--- config.mk ---
export PLATFORM = asap7
export DESIGN_NAME = hyperbus_arbiter
export DESIGN_NICKNAME = d
export VERILOG_FILES = /design/src/rtl/hyperbus_arbiter.sv
export SDC_FILE = /design/constraint.sdc
export NUM_CORES = 1
export LEC_CHECK = 0
export BUFFER_PORTS_ARGS = -buffer_cell BUFx4_ASAP7_75t_R
export CORE_AREA = 1 1 11 11.2
export CORNER = BC
export DETAILED_ROUTE_END_ITERATION = 6
export DIE_AREA = 0 0 12 12.2
export GPL_TIMING_DRIVEN = 0
export HOLD_SLACK_MARGIN = 2.0
export MAX_ROUTING_LAYER = M5
export PLACE_DENSITY = 0.92
export SLEW_MARGIN = 20
export SYNTH_ARGS = -nofsm -noshare
export SYNTH_HDL_FRONTEND = slang
export SYNTH_SLANG_ARGS = --single-unit
--- constraint.sdc ---
# times in ps, capacitances in fF
create_clock -name hbus_clk -period 310 [get_ports hbus_clk]
set_input_delay 31 -clock hbus_clk [delete_from_list [all_inputs] [get_ports hbus_clk]]
set_output_delay 31 -clock hbus_clk [all_outputs]
set_load 1 [all_outputs]
--- src/rtl/hyperbus_arbiter.sv ---
// Two-requester round-robin arbiter in front of a Hyperbus controller.
// Define HYPERBUS_ARB_TIMEOUT_EN to abort transfers that stall for TIMEOUT cycles.
module hyperbus_arbiter #(
  parameter int HBUS_ADDR_WIDTH = 32,
  parameter int HBUS_DATA_WIDTH = 16,
  parameter int TURN_CYCLES     = 2,
  parameter int TIMEOUT         = 255
) (
  input  logic                         hbus_clk,
  input  logic                         hbus_rst_n,
  output logic [HBUS_ADDR_WIDTH-1:0]   hbus_adr_o,
  output logic [HBUS_DATA_WIDTH-1:0]   hbus_dat_o,
  input  logic [HBUS_DATA_WIDTH-1:0]   hbus_dat_i,
  output logic                         hbus_rrq,
  output logic                         hbus_wrq,
  input  logic                         hbus_ready,
  input  logic                         hbus_valid,
  input  logic                         hbus_busy,
  input  logic [1:0]                   m_rrq,
  input  logic [1:0]                   m_wrq,
  output logic [1:0]                   m_gnt,
  output logic [1:0]                   m_ready,
  output logic [1:0]                   m_valid,
  output logic [1:0]                   m_done,
  output logic [1:0]                   m_err,
  input  logic [2*HBUS_ADDR_WIDTH-1:0] m_adr_i,
  input  logic [15:0]                  m_len_i,
  input  logic [2*HBUS_DATA_WIDTH-1:0] m_dat_i,
  output logic [HBUS_DATA_WIDTH-1:0]   m_dat_o
);

  localparam int AW = HBUS_ADDR_WIDTH;
  localparam int DW = HBUS_DATA_WIDTH;
  localparam int TW = (TURN_CYCLES > 2) ? $clog2(TURN_CYCLES) : 1;
  localparam logic [TW-1:0] TLAST =
    TW'((TURN_CYCLES > 0) ? TURN_CYCLES - 1 : 0);

  typedef enum logic [1:0] {
    IDLE,
    XFER,
    TURN
  } state_t;

  state_t          state, state_n;
  logic            sel, sel_n;
  logic            last, last_n;
  logic            rd, rd_n;
  logic [7:0]      cnt, cnt_n;
  logic [AW-1:0]   adr_n;
  logic            rrq_n, wrq_n;
  logic [1:0]      gnt_n, done_n;
  logic [TW-1:0]   turn, turn_n;
  logic [1:0]      req;
  logic            win;
  logic            xfer;
  logic            beat;
  logic            tmo;

  assign req  = m_rrq | m_wrq;
  // On contention the requester that was not granted last wins.
  assign win  = (req == 2'b11) ? ~last : req[1];
  assign xfer = (state == XFER);
  assign beat = rd ? hbus_valid : hbus_ready;

`ifdef HYPERBUS_ARB_TIMEOUT_EN
  localparam int SW = $clog2(TIMEOUT + 1);
  logic [SW-1:0] stall, stall_n;
  logic [1:0]    err_q, err_n;
  assign tmo   = (stall == SW'(TIMEOUT)) && !beat;
  assign m_err = err_q;
`else
  assign tmo   = 1'b0;
  assign m_err = 2'b00;
`endif

  always_comb begin
    state_n = state;
    sel_n   = sel;
    last_n  = last;
    rd_n    = rd;
    cnt_n   = cnt;
    adr_n   = hbus_adr_o;
    rrq_n   = hbus_rrq;
    wrq_n   = hbus_wrq;
    gnt_n   = m_gnt;
    done_n  = 2'b00;
    turn_n  = turn;
`ifdef HYPERBUS_ARB_TIMEOUT_EN
    stall_n = stall;
    err_n   = 2'b00;
`endif
    unique case (state)
      IDLE: begin
        if (!hbus_busy && |req) begin
          state_n = XFER;
          sel_n   = win;
          last_n  = win;
          rd_n    = m_rrq[win];
          cnt_n   = win ? m_len_i[15:8] : m_len_i[7:0];
          adr_n   = win ? m_adr_i[2*AW-1:AW] : m_adr_i[AW-1:0];
          rrq_n   = m_rrq[win];
          wrq_n   = !m_rrq[win];
          gnt_n   = win ? 2'b10 : 2'b01;
`ifdef HYPERBUS_ARB_TIMEOUT_EN
          stall_n = '0;
`endif
        end
      end
      XFER: begin
        if (beat || tmo) begin
          cnt_n = cnt - 8'd1;
          if (tmo || cnt == 8'd0) begin
            state_n = TURN;
            cnt_n   = 8'd0;
            rrq_n   = 1'b0;
            wrq_n   = 1'b0;
            gnt_n   = 2'b00;
            turn_n  = '0;
            if (!tmo) begin
              done_n = m_gnt;
            end
`ifdef HYPERBUS_ARB_TIMEOUT_EN
            else begin
              err_n = m_gnt;
            end
`endif
          end
`ifdef HYPERBUS_ARB_TIMEOUT_EN
          stall_n = '0;
        end else begin
          stall_n = stall + 1'b1;
`endif
        end
      end
      TURN: begin
        if (turn >= TLAST && !hbus_busy) begin
          state_n = IDLE;
        end else if (turn < TLAST) begin
          turn_n = turn + 1'b1;
        end
      end
      default: state_n = IDLE;
    endcase
  end

  always_ff @(posedge hbus_clk) begin
    if (!hbus_rst_n) begin
      state      <= IDLE;
      sel        <= 1'b0;
      last       <= 1'b1;
      rd         <= 1'b0;
      cnt        <= 8'd0;
      hbus_adr_o <= '0;
      hbus_rrq   <= 1'b0;
      hbus_wrq   <= 1'b0;
      m_gnt      <= 2'b00;
      m_done     <= 2'b00;
      turn       <= '0;
`ifdef HYPERBUS_ARB_TIMEOUT_EN
      stall      <= '0;
      err_q      <= 2'b00;
`endif
    end else begin
      state      <= state_n;
      sel        <= sel_n;
      last       <= last_n;
      rd         <= rd_n;
      cnt        <= cnt_n;
      hbus_adr_o <= adr_n;
      hbus_rrq   <= rrq_n;
      hbus_wrq   <= wrq_n;
      m_gnt      <= gnt_n;
      m_done     <= done_n;
      turn       <= turn_n;
`ifdef HYPERBUS_ARB_TIMEOUT_EN
      stall      <= stall_n;
      err_q      <= err_n;
`endif
    end
  end

  // Beat handshakes and data are steered combinationally to the owner.
  assign m_valid = (xfer && rd) ?
    {sel & hbus_valid, ~sel & hbus_valid} : 2'b00;
  assign m_ready = (xfer && !rd) ?
    {sel & hbus_ready, ~sel & hbus_ready} : 2'b00;
  assign m_dat_o = (xfer && rd) ? hbus_dat_i : '0;
  assign hbus_dat_o = (xfer && !rd) ?
    (sel ? m_dat_i[2*DW-1:DW] : m_dat_i[DW-1:0]) : '0;

endmodule
Yosys cells after proc, flatten, opt, wreduce, memory -nomap -nowiden
Cells that the tools add are included.
W data, S select, Z words.
{"block": "classes", "n_lt_le_gt_ge": 3, "muxes": 34, "n_addsub": 2, "n_reduce_logical": 18, "bitwise_logic": 7, "eq_ne": 9}
{"op": "$mux W16", "n": 3}
{"op": "$mux W32", "n": 1}
{"op": "$mux W8", "n": 4}
{"op": "$mux W2", "n": 10}
{"op": "$pmux W8 S2", "n": 1}
{"op": "$reduce_and A4 Y1", "n": 3}
{"op": "$mux W1", "n": 10}
{"op": "$logic_not A8 Y1", "n": 1}
{"op": "$ne A2 B2 Y1 const B", "n": 4}
{"op": "$sub A8 B1 Y8 const B", "n": 1}
{"op": "$pmux W1 S2", "n": 3}
{"op": "$pmux W2 S3", "n": 1}
{"op": "$reduce_and A5 Y1", "n": 1}
{"op": "$and A1 B1 Y1", "n": 4}
{"op": "$eq A2 B2 Y1 const B", "n": 2}
{"op": "$logic_and A1 B1 Y1", "n": 4}
{"op": "$ne A2 B1 Y1 const B", "n": 2}
{"op": "$pmux W2 S2", "n": 1}
{"op": "$reduce_bool A2 Y1", "n": 2}
{"op": "$logic_not A1 Y1", "n": 3}
{"op": "$reduce_and A3 Y1", "n": 1}
{"op": "$eq A2 B1 Y1 const B", "n": 1}
{"op": "$logic_not A2 Y1", "n": 1}
{"op": "$lt A1 B2 Y1 const B", "n": 1}
{"op": "7 further kinds", "n": 8}
{"block": "word_totals", "input_bits": 137, "reg_bits": 52}

Depth between registers and ports, before layout
Gate-level depths: netlist of run 1.
{"block": "depth", "depth_word": 8, "ltp_mapped": 7}

Worst setup path before layout of run 1
No wires, ideal clock.
{"block": "synth_timing", "path_kind": "register to register", "startpoint": "reg cnt[0]", "endpoint": "reg cnt[0]", "path_stages_with_launch": 7, "setup_ps": 10.1, "setup_slack_ps": 111.4, "t_arrival_ps": 188.5, "period_less_slack_ps": 198.6, "cell_sequence": "DFFHQNx1 -> AND5x2 -> AND4x2 -> NOR2x2 -> BUFx6f -> AO221x1 -> OA211x2"}
{"block": "synth_between", "elab_chain_cells": 4, "word_cells_on_any_way": 5}
{"item": "from (decl)", "line_no": "48", "text": "logic [7:0] cnt, cnt_n;"}
{"item": "from (signal assigned)", "line_no": "168", "text": "cnt <= cnt_n;"}
{"item": "$sub A8 B1 Y8 or $logic_not A8 Y1 (tied branches)", "line_no": "111, 112"}
{"item": "$mux W8 *", "line_no": "112", "text": "if (tmo || cnt == 8'd0) begin"}
{"item": "$mux W8 *", "line_no": "110", "text": "if (beat || tmo) begin"}
{"item": "$pmux W8 S2 *", "line_no": "92", "text": "unique case (state)"}
Every way passes the cells marked *; elsewhere a longest branch is shown, timed or not. The select of a mux whose other input is x is not followed.
A chain may end at the register's enable or synchronous reset.

Final worst setup path of run 1
{"block": "layout_timing", "startpoint": "reg state[0]", "endpoint": "out m_dat_o[13]"}
{"block": "layout_between", "elab_chain_cells": 3}
{"item": "from (decl)", "line_no": "44", "text": "state_t state, state_n;"}
{"item": "from (signal assigned)", "line_no": "164", "text": "state <= state_n;"}
{"item": "$eq A2 B1 Y1", "line_no": "62", "text": "assign xfer = (state == XFER);"}
{"item": "$logic_and A1 B1 Y1", "line_no": "187", "text": "assign m_dat_o = (xfer && rd) ? hbus_dat_i : '0;"}
{"item": "$mux W16", "line_no": "187"}
{"item": "to (decl)", "line_no": "29", "text": "output logic [HBUS_DATA_WIDTH-1:0] m_dat_o"}
Every way passes these cells.

==> results.json, run 1 <==
{
  "cts_root_buffer": "BUFx2",
  "die_y_um": 12.2,
  "grt_pass1_wl_um": 2180,
  "rr_endpoint": "cnt[0]",
  "cts_resized": 0,
  "fin_skew_ps": 5.04,
  "synthTopCellsByArea": "DFFHQNx1, AND2x2, OA211x2",
  "min-delay-start": "m_len_i[7]",
  "grt_pass1_vias": 4627,
  "gp_congestion": 0.592,
  "cts_made_buffers": 5,
  "peakVddDrop_v": 0.00363,
  "crit_path_end_kind": "output pin",
  "vias": 4658,
  "drc_errors": 0,
  "regArea_um2": 15.2,
  "power.total_uw": 843,
  "synth_top_flop_cell": "DFFHQNx1",
  "whs_ps": 16.3,
  "synthDistinctLibCells": 27,
  "status": "finished, final reports clean",
  "p_leak_uw": 0.0515,
  "grt_max_degree": 17,
  "syn_inst": 437,
  "hold_buffers": 0,
  "max_freq_ghz": 3.85,
  "drt_iter0_drc": 80,
  "coreArea_um2": 99.3,
  "die_w_um": 12,
  "final_nets": 791,
  "multi_input_area_um2": 28.3,
  "avgSynthCellArea_um2": 0.111,
  "start_util_pct": 49.0,
  "grtUsageTotal_pct": 14.6,
  "yosys_warnings": 1,
  "synth.most_common_cell": "AND2x2",
  "reg2reg_depth": 6,
  "finalSetupTns_ps": 0,
  "slew_violations": 0,
  "netlist_area_um2": 48.7,
  "synth_commonest_cells": "AND2x2, INVx1, DFFHQNx1",
  "holdPathStages": 3,
  "grt_overflow": 0,
  "synth.top_cell.area_share_pct": 31.2,
  "path_max_fanout": 10,
  "num_rows": 37,
  "async_reset_ff_share_pct": 0,
  "drv_cap": 0,
  "hold_viol": 0,
  "cp-start-kind": "flip-flop",
  "dr.pass1.iters": 4,
  "slew_headroom_pct": 85.3,
  "num_antenna_cells": 0,
  "cts-htree-levels": 2,
  "viasPerCell": 6.39,
  "path_clk_slew_ps": 35,
  "hold_class": "in2reg",
  "hold_end": "cnt[7]",
  "fin_crit_sh_pct": 83.7,
  "crit_type": "reg2out",
  "yosysSeqAreaShare_pct": 31.2,
  "cts_tree": "done",
  "numPortBuffers": 209,
  "ant_nets": 0,
  "drive_above_1_share_pct": 64.1,
  "yosys_register_bits": 52,
  "yosys.area.top_type": "DFFHQNx1",
  "post-cts-setup-buffer-count": 0,
  "grt_setup_unrepaired": "no",
  "post-route-util_pct": 73.4,
  "dieArea_um2": 146,
  "post-route-min-period_ps": 259,
  "clock-sinks": 52,
  "cp.arrival_ps": 228,
  "p_per_area_nw_per_um2": 11600,
  "tightest_slew_ps": 47.0,
  "required_ps": 279,
  "reg2reg_slack_ps": 101,
  "dp_slack_ps": 100,
  "area_delta_synth_final_pct": 49.6,
  "io_pins": 213,
  "wirelength_um": 1370,
  "setup_slack_ps": 50.6,
  "setup_viol": 0,
  "insertion_delay_ps": 44,
  "fillers": 555,
  "clockBufferDepth": 2,
  "r2r-start": "cnt[1]",
  "place_hpwl_um": 1150,
  "wl_per_cell_um": 1.88
}
critical path: stages (launching register included):
cell,delay [ps]
DFFHQNx1,54
INVx1,28
AND3x1,39
BUFx2,28
AND2x2,18
BUFx4,17
worst max path at each step:
stage | startpoint | end | cells past startpoint
3_3_place_gp | m_rrq[0] | hbus_adr_o[13] | 8
6_report | state[0] | m_dat_o[13] | 5
3_5_place_dp | m_rrq[0] | hbus_adr_o[31] | 8
2_1_floorplan | cnt[0] | cnt[0] | 6
4_1_cts | state[0] | m_dat_o[7] | 5
5_1_grt | state[0] | m_dat_o[12] | 5
placed cells by master, fill, tap and decap left out, types with 3 or more instances in the layout:
cell      instances
OA211x2          39
AND2x2          107
INVx1            53
AO32x1           10
AOI21x1           4
OR3x1            35
OAI21x1           7
NAND2x1           3
OA21x2           13
BUFx2            40
BUFx4           209
AND4x1            4
AO21x1           29
AND3x1           28
AO221x1           4
DFFHQNx1         52
registers in the layout, indices dropped and copies added (netlist names):
| register | flops |
|---|---|
| hbus_adr_o | 32 |
| cnt | 8 |
| m_done | 2 |
| m_gnt | 2 |
| state | 2 |
| hbus_rrq | 1 |
| hbus_wrq | 1 |
| last | 1 |
| rd | 1 |
| sel | 1 |
| turn | 1 |
final cells by class:
cell class	instances	area share (%)
Timing Repair Buffer	209	29.3
Tap cell	74	2.96
Clock inverter	2	0.260
Sequential cell	52	20.8
Clock buffer	6	0.601
Multi-Input combinational cell	293	38.8
Buffer	37	3.84
Tie cell	2	0.120
Inverter	54	3.26
power breakdown:
part           total (uW)  internal, uW  switching (uW)
clock                 117          31.6            85.2
combinational         411           245             165
sequential            315           299            16.0
total                 843           576             266
cell families after synthesis:
family | count (synthesis) | share of synthesized area [%]
AO/OA/AOI/OAI | 106 | 23.5
buffers and inverters | 91 | 10.6
flip-flops | 52 | 31.2
other | 1 | 0.0899
AND/OR/NAND/NOR | 187 | 34.6
routing by layer:
layer / GRT usage, % / vias up / share of wire, % / wire, um
M1: - / 1907 / - / -
M2: 24.2 / 2286 / 37 / 503
M3: 20.5 / 388 / 43 / 584
M4: 7.08 / 77 / 16 / 217
M5: 3.46 / 0 / 5.0 / 68
M6: - / 0 / 0 / 0
M7: - / - / 0 / 0
metrics by stage:
stage	std cells	instance area, um^2
final	729	72.8
after global routing	729	72.8
after CTS	729	72.8
after detailed placement	721	72.2
after global placement	721	72.2
after floorplan	438	48.7
(Power assumes the default switching activity.)
==> run 2: changes to the inputs <==
Settings changed: CORE_AREA 1 1 11 11.2 to 1 1 11.9 12.1, DIE_AREA 0 0 12 12.2 to 0 0 12.9 13.1, PLACE_DENSITY 0.92 to 0.84.
Clock period 310 ps to 230 ps, I/O delays scaled along.
==> run 2 against run 1 <==
Effect of this change: die area rose by 15%; largest cell class unchanged; total power rose by 39%; clock power rose by 61%; clock-buffer cell count rose by 1; hold slack got worse by 6.1 ps; largest power group unchanged; setup slack got worse by 44 ps; sequential share of layout area fell by 0.12 points; register-to-register slack got worse by 78 ps; cell count rose by 0.82%; routed wire length rose by 2.9%; highest routed layer unchanged.
==> results.json, run 2 (synthesis results as in run 1) <==
{
  "p_leak_uw": 0.0519,
  "cts_tree": "done",
  "area_delta_synth_final_pct": 50.6,
  "path_max_fanout": 10,
  "grt_overflow": 0,
  "largest_register_ffs": 32,
  "start_util_pct": 41.5,
  "design_area_um2": 73.3,
  "setup_viol": 0,
  "p_sw_share_pct": 30.6,
  "die_y_um": 13.1,
  "coreArea_um2": 117,
  "drive_above_1_share_pct": 64.7,
  "routed-wl-m4_um": 233,
  "fin_skew_ps": 2.91,
  "path_clk_slew_ps": 22,
  "status": "finished, final reports clean",
  "fillers": 650,
  "gp_congestion": 0.599,
  "drv_cap": 0,
  "crit_path_end_kind": "output pin",
  "setup_slack_ps": 6.70,
  "num_rows": 40,
  "peakVddDrop_v": 0.00639,
  "dp_slack_ps": 20.8,
  "dp_cells": 727,
  "cp.arrival_ps": 200,
  "place_hpwl_um": 1200,
  "wirelength_um": 1410,
  "grtUsageTotal_pct": 13.1,
  "p_per_area_nw_per_um2": 16000,
  "cts_root_buffer": "BUFx4",
  "fin_crit_sh_pct": 97.1,
  "io_pins": 213,
  "seq_power_share_pct": 36.2,
  "finalNonFillerCells": 735,
  "hold_buffers": 0,
  "required_ps": 207,
  "crit_type": "reg2out",
  "grt_pass1_wl_um": 2220,
  "cp-start-kind": "flip-flop",
  "dieArea_um2": 169,
  "die_w_um": 12.9,
  "max_freq_ghz": 4.48,
  "final_common_cell": "BUFx4",
  "wl_per_cell_um": 1.92,
  "top_regs": "hbus_adr_o x32, cnt x8",
  "dr.pass1.iters": 3,
  "viasPerCell": 6.37,
  "cts-htree-levels": 2,
  "routed.top_layer": "M5",
  "vias": 4679,
  "grt_max_degree": 19,
  "hold_viol": 0,
  "numPortBuffers": 209,
  "wl_m3_um": 613,
  "hold_class": "in2reg",
  "net-switching-power_uw": 359,
  "wl_m2_um": 507,
  "drc_errors": 0,
  "cts_made_buffers": 5,
  "final_nets": 791,
  "ant_nets": 0,
  "whs_ps": 10.2,
  "p_clk_share_pct": 16.1,
  "clockBufferDepth": 2,
  "comb_power_share_pct": 47.7,
  "drt_iter0_drc": 102,
  "slew_headroom_pct": 85.7,
  "most-common-layout-cells": "BUFx4, AND2x2, INVx1, DFFHQNx1, OA211x2",
  "grt_setup_unrepaired": "yes",
  "grt_pass1_vias": 4638,
  "p_int_uw": 811,
  "slew_violations": 0,
  "placed_area_um2": 72.4,
  "regMostFlops": "hbus_adr_o",
  "clock-sinks": 52,
  "post-route-min-period_ps": 223,
  "num_antenna_cells": 0,
  "power.total_uw": 1170,
  "tightest_slew_ps": 45.8,
  "insertion_delay_ps": 44
}
## run 2: changes by cell type in the layout (fill, tap and decap cells not counted), moves of 2 or more
cell,previous run,this run
INVx1,53,51
BUFx4f,0,2
BUFx4,209,214
BUFx3,2,5
BUFx2,40,31
## run 2: final timing paths
check,start,endpoint,slack [ps],cells past startpoint
worst min-delay path,m_len_i[7],cnt[7],10,3
worst max register to register,cnt[1],cnt[0],24,6
worst max-delay path,state[1],m_ready[1],7,5
worst min register to register,m_gnt[0],m_done[0],46,2
## run 2: timing repair
item	CTS	global route
pin swaps	0	0
gates resized for setup	5	2
cloned	0	0
endpoints found under the setup margin	28	8
endpoints found under the hold margin	0	0
setup buffers	1	0
## run 2: area by class of cell
class | count | area [um^2] | share of cell area, %
Multi-Input combinational cell | 293 | 28.3 | 38.6
Timing Repair Buffer | 210 | 21.4 | 29.2
Sequential cell | 52 | 15.2 | 20.7
Buffer | 36 | 2.76 | 3.76
Inverter | 54 | 2.42 | 3.30
Tap cell | 80 | 2.33 | 3.18
Clock buffer | 7 | 0.744 | 1.01
Tie cell | 2 | 0.0875 | 0.119
Clock inverter | 1 | 0.0729 | 0.0994
## run 2: worst max-delay path: stages, from the launching register on
cell	delay, ps
DFFHQNx1	38
BUFx2	24
AND2x2	26
BUFx2	25
AND4x1	23
BUFx4	18
## run 2: metrics by stage
| step | TNS, ps | utilization (%) |
|---|---|---|
| after global routing | -2.44 | 62.5 |
| after global placement | 0 | 61.7 |
| after CTS | 0 | 62.5 |
| final | 0 | 62.5 |
| after detailed placement | 0 | 61.7 |
| after floorplan | 0 | - |
## run 2: power groups by stage
stage | combinational, uW | clock [uW] | sequential, uW
after floorplan | 358 | 0 | 436
after global placement | 548 | 0 | 437
after detailed placement | 554 | 0 | 438
after CTS | 558 | 189 | 424
after global routing | 582 | 200 | 426
final | 558 | 188 | 424
## run 2: routing by layer
metal  global-route usage (%)  vias to the layer above
M1                          -                     1907
M4                       5.95                       68
M3                       19.1                      358
M7                          -                        -
M2                       22.0                     2346
M6                          -                        0
M5                       2.53                        0
==> run 3: changes to the inputs <==
Settings changed: RECOVER_POWER from default to 25, TNS_END_PERCENT from default to 5.
==> run 3 against run 2 <==
Effect of this change: die area did not move; sequential power barely moved; cell count rose by 0.14%; final area rose by 0.30%; routed wire length rose by 0.21%; setup slack improved by 0.52 ps; maximum frequency rose by 0.23%; global-route usage barely moved; total power rose by 0.28%; clock power barely moved; sequential share of layout area fell by 0.062 points.
==> results.json, run 3 (synthesis results as in run 1) <==
{
  "place_hpwl_um": 1200,
  "tightest_slew_ps": 46.1,
  "gp_congestion": 0.599,
  "peakVddDrop_v": 0.00640,
  "cts_made_buffers": 5,
  "post-route-min-period_ps": 223,
  "p_per_area_nw_per_um2": 16000,
  "drc_errors": 0,
  "vias": 4693,
  "p_leak_uw": 0.0521,
  "crit_path_end_kind": "output pin",
  "grt_setup_unrepaired": "no",
  "final_nets": 792,
  "design_area_um2": 73.5,
  "path_max_fanout": 10,
  "grt_pass1_vias": 4631,
  "required_ps": 207,
  "die_w_um": 12.9,
  "coreArea_um2": 117,
  "cts_root_buffer": "BUFx4",
  "most-common-layout-cells": "BUFx4, AND2x2, INVx1, DFFHQNx1, OA211x2",
  "hold_viol": 0,
  "dr.pass1.iters": 4,
  "hold_class": "in2reg",
  "drt_iter0_drc": 94,
  "slew_headroom_pct": 85.6,
  "insertion_delay_ps": 45,
  "grt_max_degree": 19,
  "cts_tree": "done",
  "drv_cap": 0,
  "max_freq_ghz": 4.49,
  "largest_register_ffs": 32,
  "num_rows": 40,
  "grtUsageTotal_pct": 13.1,
  "crit_type": "reg2out",
  "viasPerCell": 6.38,
  "area_delta_synth_final_pct": 51.1,
  "finalSetupTns_ps": 0,
  "placed_area_um2": 72.4,
  "start_util_pct": 41.5,
  "slew_violations": 0,
  "clock-sinks": 52,
  "die_y_um": 13.1,
  "fin_crit_sh_pct": 96.9,
  "io_pins": 213,
  "ant_nets": 0,
  "status": "finished, final reports clean",
  "cp-start-kind": "flip-flop",
  "clockBufferDepth": 2,
  "path_clk_slew_ps": 23,
  "drive_above_1_share_pct": 64.8,
  "grt_pass1_wl_um": 2210,
  "wl_per_cell_um": 1.92,
  "fillers": 650,
  "numPortBuffers": 209,
  "final_common_cell": "BUFx4",
  "cp.arrival_ps": 200,
  "regMostFlops": "hbus_adr_o",
  "top_regs": "hbus_adr_o x32, cnt x8",
  "fin_skew_ps": 3.67,
  "grt_overflow": 0,
  "wirelength_um": 1420,
  "setup_viol": 0,
  "cts-htree-levels": 2,
  "dieArea_um2": 169,
  "num_antenna_cells": 0,
  "hold_buffers": 0
}
## run 3: what timing repair did
action                     4_1_cts  5_1_grt
setup endpoints to repair       28       19
setup buffers                    0        2
gates resized for setup          6        4
## run 3: through the flow
stage | setup slack (ps) | hold slack, ps | util (%) | std cells | power (uW)
5_1_grt | 0.217 | 7.94 | 62.7 | 736 | 1210
3_5_place_dp | 20.8 | 47.1 | 61.7 | 727 | 992
3_3_place_gp | 23.4 | 46.6 | 61.7 | 727 | 985
6_report | 7.22 | 9.18 | 62.7 | 736 | 1170
2_1_floorplan | 31.4 | 38.8 | - | 438 | 794
4_1_cts | -0.0424 | 9.25 | 62.5 | 734 | 1170
## run 3: path summary, 6_finish.rpt
check | from | to | slack (ps) | cells past startpoint
setup / recovery | state[0] | m_ready[1] | 7 | 5
hold / removal | m_len_i[7] | cnt[7] | 9 | 3
setup reg to reg | cnt[1] | cnt[0] | 24 | 6
hold reg to reg | m_gnt[0] | m_done[0] | 47 | 2
## run 3: area by class of cell
| type | count | area (um^2) | area share, % |
|---|---|---|---|
| flip-flops and latches | 52 | 15.2 | 20.6 |
| tie cells | 2 | 0.0875 | 0.119 |
| repair buffers | 211 | 21.5 | 29.2 |
| well taps | 80 | 2.33 | 3.17 |
| clock inverters | 1 | 0.0729 | 0.0991 |
| multi-input cells | 293 | 28.4 | 38.6 |
| plain buffers | 36 | 2.78 | 3.79 |
| clock buffers | 7 | 0.744 | 1.01 |
| inverters | 54 | 2.42 | 3.29 |
## run 3: worst max-delay path, cell delays in order, from the launching register on
cell and delay, ps:
DFFHQNx2 50, INVx2 17, AND2x2 25, BUFx3 22, AND4x1 23, BUFx4 18
## run 3: power by group
group / leakage, uW / switching (uW) / internal (uW)
registers: 0.00843 / 21.4 / 403
clock network: 0.000603 / 112 / 75.9
logic: 0.0431 / 226 / 335
total: 0.0521 / 360 / 814
## run 3: per-layer routing
metal | track usage, % | up-vias | wire, um
M7 | - | - | 0
M6 | - | 0 | 0
M5 | 2.53 | 0 | 58
M4 | 5.99 | 69 | 238
M3 | 19.0 | 390 | 615
M2 | 21.9 | 2325 | 504
M1 | - | 1909 | -
